File: config.mk
export PLATFORM = asap7
export DESIGN_NAME = response_id_restore_unit
export DESIGN_NICKNAME = d
export VERILOG_FILES = /design/src/rtl/response_id_restore_unit.sv
export SDC_FILE = /design/constraint.sdc
export NUM_CORES = 1
export LEC_CHECK = 0
export ABC_AREA = 1
export BUFFER_PORTS_ARGS = -buffer_cell BUFx3_ASAP7_75t_R
export CORE_AREA = 1 1 17.8 24.7
export CORNER = BC
export DETAILED_ROUTE_END_ITERATION = 7
export DIE_AREA = 0 0 18.8 25.7
export MAX_ROUTING_LAYER = M5
export PLACE_DENSITY_LB_ADDON = 0.15
export SETUP_SLACK_MARGIN = 15.0
export SYNTH_ARGS = -nofsm -noshare
export SYNTH_HDL_FRONTEND = slang
export SYNTH_SLANG_ARGS = --single-unit
File: constraint.sdc
# times in ps, capacitances in fF
create_clock -name clk -period 505 [get_ports clk]
set_input_delay 101 -clock clk [delete_from_list [all_inputs] [get_ports clk]]
set_output_delay 101 -clock clk [all_outputs]
set_load 1 [all_outputs]
File: src/rtl/response_id_restore_unit.sv
// response_id_restore_unit
//   Restores original IDs on read-response beats coming back from the slave side,
//   buffers them in a small circular FIFO and replays them in order on the master side.
//   Each beat's unique ID is released to the allocator on its last beat.
//   A two-state burst tracker flags (sticky) any ID change in the middle of a burst.
//   Optional feature macro: RSP_ERR_COUNT_EN adds an 8-bit saturating count of
//   accepted beats whose s_rresp is not OKAY (err_count output).
module response_id_restore_unit #(
  parameter int ID_WIDTH   = 4,
  parameter int DATA_WIDTH = 32,
  parameter int FIFO_DEPTH = 4
) (
  input  logic                  clk,
  input  logic                  rst,
  // slave side
  input  logic                  s_rvalid,
  output logic                  s_rready,
  input  logic [ID_WIDTH-1:0]   s_rid,
  input  logic [DATA_WIDTH-1:0] s_rdata,
  input  logic [1:0]            s_rresp,
  input  logic                  s_rlast,
  // allocator
  output logic [ID_WIDTH-1:0]   unique_id_to_free,
  output logic                  free_req,
  input  logic [ID_WIDTH-1:0]   restored_id,
  // master side
  output logic                  m_rvalid,
  input  logic                  m_rready,
  output logic [ID_WIDTH-1:0]   m_rid,
  output logic [DATA_WIDTH-1:0] m_rdata,
  output logic [1:0]            m_rresp,
  output logic                  m_rlast,
  output logic                  protocol_err
`ifdef RSP_ERR_COUNT_EN
  ,
  output logic [7:0]            err_count
`endif
);

  localparam int PTR_W = $clog2(FIFO_DEPTH);
  localparam int CNT_W = PTR_W + 1;

  localparam logic [0:0] ST_IDLE  = 1'b0;
  localparam logic [0:0] ST_BURST = 1'b1;

  typedef struct packed {
    logic [ID_WIDTH-1:0]   id;
    logic [DATA_WIDTH-1:0] data;
    logic [1:0]            resp;
    logic                  last;
  } beat_t;

  beat_t [FIFO_DEPTH-1:0] mem_q;
  logic  [PTR_W-1:0]      wr_ptr_q, wr_ptr_d;
  logic  [PTR_W-1:0]      rd_ptr_q, rd_ptr_d;
  logic  [CNT_W-1:0]      cnt_q, cnt_d;
  logic  [0:0]            state_q, state_d;
  logic  [ID_WIDTH-1:0]   burst_id_q, burst_id_d;
  logic                   perr_q, perr_d;

  logic  full, empty, push, pop;
  beat_t head;
  beat_t wr_beat;

  // Occupancy flags and handshakes; s_rready depends only on registered state
  always_comb begin
    full     = (cnt_q == CNT_W'(FIFO_DEPTH));
    empty    = (cnt_q == '0);
    push     = s_rvalid & ~full;
    pop      = ~empty & m_rready;
    wr_beat  = '{id: restored_id, data: s_rdata, resp: s_rresp, last: s_rlast};
    head     = mem_q[rd_ptr_q];
  end

  assign s_rready          = ~full;
  assign unique_id_to_free = s_rid;
  assign free_req          = push & s_rlast;

  // Head entry is gated so the outputs read zero whenever nothing is buffered
  assign m_rvalid     = ~empty;
  assign m_rid        = empty ? '0 : head.id;
  assign m_rdata      = empty ? '0 : head.data;
  assign m_rresp      = empty ? '0 : head.resp;
  assign m_rlast      = empty ? 1'b0 : head.last;
  assign protocol_err = perr_q;

  // Pointer and occupancy next state; pointers wrap naturally (power-of-two depth)
  always_comb begin
    wr_ptr_d = push ? wr_ptr_q + PTR_W'(1) : wr_ptr_q;
    rd_ptr_d = pop  ? rd_ptr_q + PTR_W'(1) : rd_ptr_q;
    cnt_d    = cnt_q;
    case ({push, pop})
      2'b10:   cnt_d = cnt_q + CNT_W'(1);
      2'b01:   cnt_d = cnt_q - CNT_W'(1);
      default: cnt_d = cnt_q;
    endcase
  end

  // Burst tracker: a mismatching beat is still buffered and its s_rlast still steers the FSM
  always_comb begin
    state_d    = state_q;
    burst_id_d = burst_id_q;
    perr_d     = perr_q;
    if (push) begin
      case (state_q)
        ST_IDLE: begin
          if (!s_rlast) begin
            state_d    = ST_BURST;
            burst_id_d = s_rid;
          end
        end
        default: begin
          if (s_rid != burst_id_q) perr_d = 1'b1;
          if (s_rlast) state_d = ST_IDLE;
        end
      endcase
    end
  end

  // Control state; reset discards buffered beats by clearing the pointers/occupancy
  always_ff @(posedge clk or posedge rst) begin
    if (rst) begin
      wr_ptr_q   <= '0;
      rd_ptr_q   <= '0;
      cnt_q      <= '0;
      state_q    <= ST_IDLE;
      burst_id_q <= '0;
      perr_q     <= 1'b0;
    end else begin
      wr_ptr_q   <= wr_ptr_d;
      rd_ptr_q   <= rd_ptr_d;
      cnt_q      <= cnt_d;
      state_q    <= state_d;
      burst_id_q <= burst_id_d;
      perr_q     <= perr_d;
    end
  end

  // Beat storage; contents need no reset since empty gates the outputs
  always_ff @(posedge clk) begin
    if (push) mem_q[wr_ptr_q] <= wr_beat;
  end

`ifdef RSP_ERR_COUNT_EN
  logic [7:0] err_cnt_q, err_cnt_d;

  // Saturating count of accepted non-OKAY beats
  always_comb begin
    err_cnt_d = err_cnt_q;
    if (push && (s_rresp != 2'b00) && (err_cnt_q != 8'hFF))
      err_cnt_d = err_cnt_q + 8'd1;
  end

  // Error counter register
  always_ff @(posedge clk or posedge rst) begin
    if (rst) err_cnt_q <= '0;
    else     err_cnt_q <= err_cnt_d;
  end

  assign err_count = err_cnt_q;
`endif

endmodule

== Word-level counts from Yosys, hierarchy flattened ==
Index checks and enable logic that the tools add are counted.
Word-level totals
  bits in registers: 169
  bits in latches: 0
  bits in writable memories: 0
  bits in read-only memories: 0
  input bits: 47
  output and inout bits: 47
  logic and storage cells: 56
  memories: 0
Cells by class
  add/subtract/negate cells: 4
  multiply operators: 0
  div/mod/pow operators: 0
  magnitude comparators: 3
  eq/ne operators: 4
  shift-type cells: 0
  mux-type cells: 11
  bitwise gates (word level): 7
  reductions and logical operators: 5
Operator list (count)
  $bwmux W156: 1
  $bmux W39 S2: 1
  $demux W39 S2: 1
  $mux W39: 2
  $mux W32: 1
  $lt A2 B3 Y1 const B: 2
  $pmux W3 S2: 1
  $reduce_and A3 Y1: 2
  $add A2 B1 Y2 const B: 2
  $mux W4: 1
  $ne A4 B4 Y1: 1
  $not A1 Y1: 4
  $add A3 B1 Y3 const B: 1
  $and A1 B1 Y1: 3
  $eq A3 B3 Y1 const B: 1
  $logic_not A3 Y1: 1
  $sub A3 B1 Y3 const B: 1
  $eq A2 B1 Y1 const B: 1
  $eq A2 B2 Y1 const B: 1
  $ge A2 B1 Y1 const B: 1
  $mux W1: 2
  $mux W2: 1
  $reduce_bool A2 Y1: 1
  $logic_and A1 B1 Y1: 1

== Depth between registers and ports, before layout ==
  depth in word-level cells: 5
  gate-level depth with buffers: 7
  depth with buffers taken out: 6

== Worst setup path after synthesis ==
No wires, ideal clock.
  path type: flip-flop to output port
  start: register cnt_q[0]
  end: output m_rdata[14]
  data arrival time: 168.3 ps
  data required time: 404.0 ps
  setup slack: 235.7 ps
  stages on the path, launching flop included: 7
  buffers on the path: 2
  cells stage by stage: DFFASRHQNx1 -> AND2x2 -> NAND2x1 -> INVx1 -> BUFx3 -> BUFx3 -> AOI21x1
Between the ends
  word-level cells in the longest chain between the ends: 2
Ends and longest elaborated chain
  start: declaration: line 56  | logic [CNT_W-1:0] cnt_q, cnt_d;
  start signal: assignment: line 132  | cnt_q <= cnt_d;
  $logic_not A3 Y1: line 68  | empty = (cnt_q == '0);
  $mux W32: line 82  | assign m_rdata = empty ? '0 : head.data;
  end: declaration: line 30  | output logic [DATA_WIDTH-1:0] m_rdata,
Every way passes these cells.

== Final worst setup path ==
  start: register cnt_q[0]
  end: output m_rdata[6]
Same word-level chain as after synthesis.

==> out/qor.yml <==
logic_synthesis:
  synth_top_area_frac: 0.3898
  async_reset_ff_frac: 0.07692
  synthTopCellsByCount: "NAND2x1 (166), AO21x1 (158), DFFHQNx1 (156)"
  synth-seq-area-share: 0.4320
  ys_warn_count: 1
  yosys_most_used_dff: "DFFHQNx1"
  synthTopCellsByArea: "DFFHQNx1 (39%), NAND2x1 (12%), AO21x1 (12%), OAI21x1 (8.2%), OA21x2 (7.2%)"
  yosysMostFrequentCell: "NAND2x1"
  syn-instance-count: 922
  post-synth-top-area-cell: "DFFHQNx1"
  avgSynthCellArea_um2: 0.1266
  synth_seq_cells: 169
  synth_area_um2: 116.7
  ys_types: 22
job:
  cap_violations: 0
cts:
  cts_root_buf: "BUFx8"
  clk_latency_ps: 61
  numCtsBuffers: 17
  holdBufCountCts: 0
  cts_sinks: 169
  clkSlewWorstSetupHoldPaths_ps: 13
  ctsResizeCount: 0
  clockBufferDepth: 2
  postCtsSetupBuffers: 0
  cts_tree: "built"
  htree_num_levels: 4
layout:
  drive_above_1_share: 0.2345
  final_util: 0.3393
  fillerInstances: 1901
  layout.nets: 1036
  final_area_um2: 133.4
  antenna_cells: 0
  synthToLayoutAreaGrowth_pct: 14.32
setup_path:
  path_max_fanout: 39
  critPathCaptureType: "output pin"
  cp.depth: 5
  crit_family: "buffers and inverters"
  reg2reg_depth: 6
  regToRegSetupSlack_ps: 189
  worstSetupStartpointType: "flop"
  path_cells: "AND2x2 -> NAND2x1 -> INVx2 -> AOI21x1 -> BUFx3"
  arrival_ps: 300
  required_ps: 404
  crit_type: "reg -> out"
  slowest_stage: "INVx2"
  slowest_delay_ps: 66
  crit_buf_inv: 2
timing:
  hold_violations: 0
  fin_crit_sh: 0.7932
  fin_setup_tns_ps: 0
  worst-slew-pin-transition_ps: 231.1
  fmaxAchievable_mhz: 2496
  setup_viol: 0
  finClkSkew_ps: 5.898
  fin_crit_ps: 400.6
  maxSlewViolCount: 0
  rsz0062_at_grt: "false"
  maxSlewHeadroom: 0.2779
  holdWs_ps: 37.91
drt:
  via_per_inst: 6.281
  antenna_left: 0
  totalWireLength_um: 2372
  firstDrtPassIters: 4
  num_vias: 7387
  avgRoutedWirePerCell_um: 2.017
  dr.first_iter.drc_count: 89
  drc_errors: 0
power:
  p_seq_frac: 0.332
  p_sw_frac: 0.3409
  power_mw: 3.315
  intPower_mw: 2.185
  p_clk_frac: 0.195
  power_frac_comb: 0.473
  max-vdd-ir-drop_v: 0.004101
  power.density_nw_per_um2: 24850
  p_leak_nw: 75.02
  p_sw_mw: 1.130
worst_hold_path:
  min_path_cells: 1
  min-delay-path-class: "reg -> reg"
floorplan:
  dieWidth_um: 18.80
  initial_core_util: 0.2968
  core_area_um2: 393.2
  die_area_um2: 483.2
  rows: 87
  io_pins: 94
  die_y_um: 25.70
grt:
  grt_max_degree: 80
  grt_pass1_vias: 7171
  grt_pass1_wl_um: 3723
  gr-total-overflow: 0
  track_usage: 0.08033
placed_design:
  gp_congestion: 0.5375
  dpl_cell_area_um2: 125.6
  portBuffers: 93
  dp_hpwl_um: 1491
status:
  outcome: "completed"
## layout by cell type (no fill, tap or decap)
cell and n:
DFFHQNx1 156, OA21x2 82, XOR2x2 9, NOR2x1 6, BUFx3 99, AOI21x1 41
BUFx12 3, NAND2x1 166, AO21x1 158, NAND2x2 2, BUFx6f 4, INVx3 2
OR3x2 2, OAI21x1 82, BUFx24 2, NAND3x1 3, BUFx8 1, INVx2 2
AND4x1 1, INVx1 127, XNOR2x2 1, NOR2x2 1, BUFx16f 16, OR5x1 1
AND2x2 1, BUFx2 3, DFFASRHQNx1 13, BUFx5 1, BUFx4f 4, TIEHIx1 13
## per-stage QoR
step / setup WS [ps] / std cells
5_1_grt: 87.62 / 1176
4_1_cts: 101.9 / 1176
6_report: 104.4 / 1176
3_5_place_dp: 168.4 / 1144
3_3_place_gp: 168.1 / 1144
2_1_floorplan: 235.7 / 934
## layer usage
layer  vias to the layer above  wire length [µm]  track usage
M1                        3074                 -            -
M7                           -                 0            -
M5                           0                55      0.01776
M4                          56               128      0.02072
M6                           0                 0            -
M3                         208              1171       0.1242
M2                        4049              1017       0.1382
## path summary, 6_finish.rpt
| path | startpoint | end |
|---|---|---|
| worst min register to register | protocol_err | protocol_err |
| worst max-delay path | cnt_q[0] | m_rdata[6] |
| min in group asynchronous | rst | cnt_q[0] |
| max in group asynchronous | rst | rd_ptr_q[1] |
| worst min-delay path | protocol_err | protocol_err |
| worst max register to register | cnt_q[0] | mem_q[103] |
## registers in the layout (all words and copies together), names as in the netlist
signal,flops
protocol_err,1
cnt_q,3
state_q,1
wr_ptr_q,2
burst_id_q,4
mem_q,156
rd_ptr_q,2
## final cells by class
type / count / area, µm² / area share
multi-input cells: 556 / 54.62 / 0.4094
flip-flops and latches: 169 / 50.42 / 0.3779
repair buffers: 103 / 9.244 / 0.06928
clock buffers: 30 / 7.684 / 0.05759
inverters: 129 / 5.672 / 0.04251
well taps: 174 / 5.074 / 0.03803
tie cells: 13 / 0.5686 / 0.004262
clock inverters: 2 / 0.1458 / 0.001093
## worst register-to-register path, delay by kind of cell (launching register included)
| family | cells | stage delay, ps |
|---|---|---|
| AND/OR/NAND/NOR | 3 | 156 |
| flip-flops | 1 | 55 |
| buffers and inverters | 1 | 55 |
| AO/OA/AOI/OAI | 2 | 41 |
## power by group through the flow
stage | clock [mW] | combinational (mW) | sequential [mW]
final | 0.645 | 1.57 | 1.10
after detailed placement | 0 | 1.59 | 1.12
after global routing | 0.671 | 1.67 | 1.12
after global placement | 0 | 1.59 | 1.12
after CTS | 0.656 | 1.60 | 1.10
after floorplan | 0 | 1.28 | 1.10
## logic make-up after synthesis
kind of cell / share of synthesized area
buf+inv: 0.09994
xor+xnor: 0.01374
compound gates: 0.3131
other cells: 0.0003748
simple gates: 0.1409
flops: 0.4320
(Power assumes the default switching activity.)
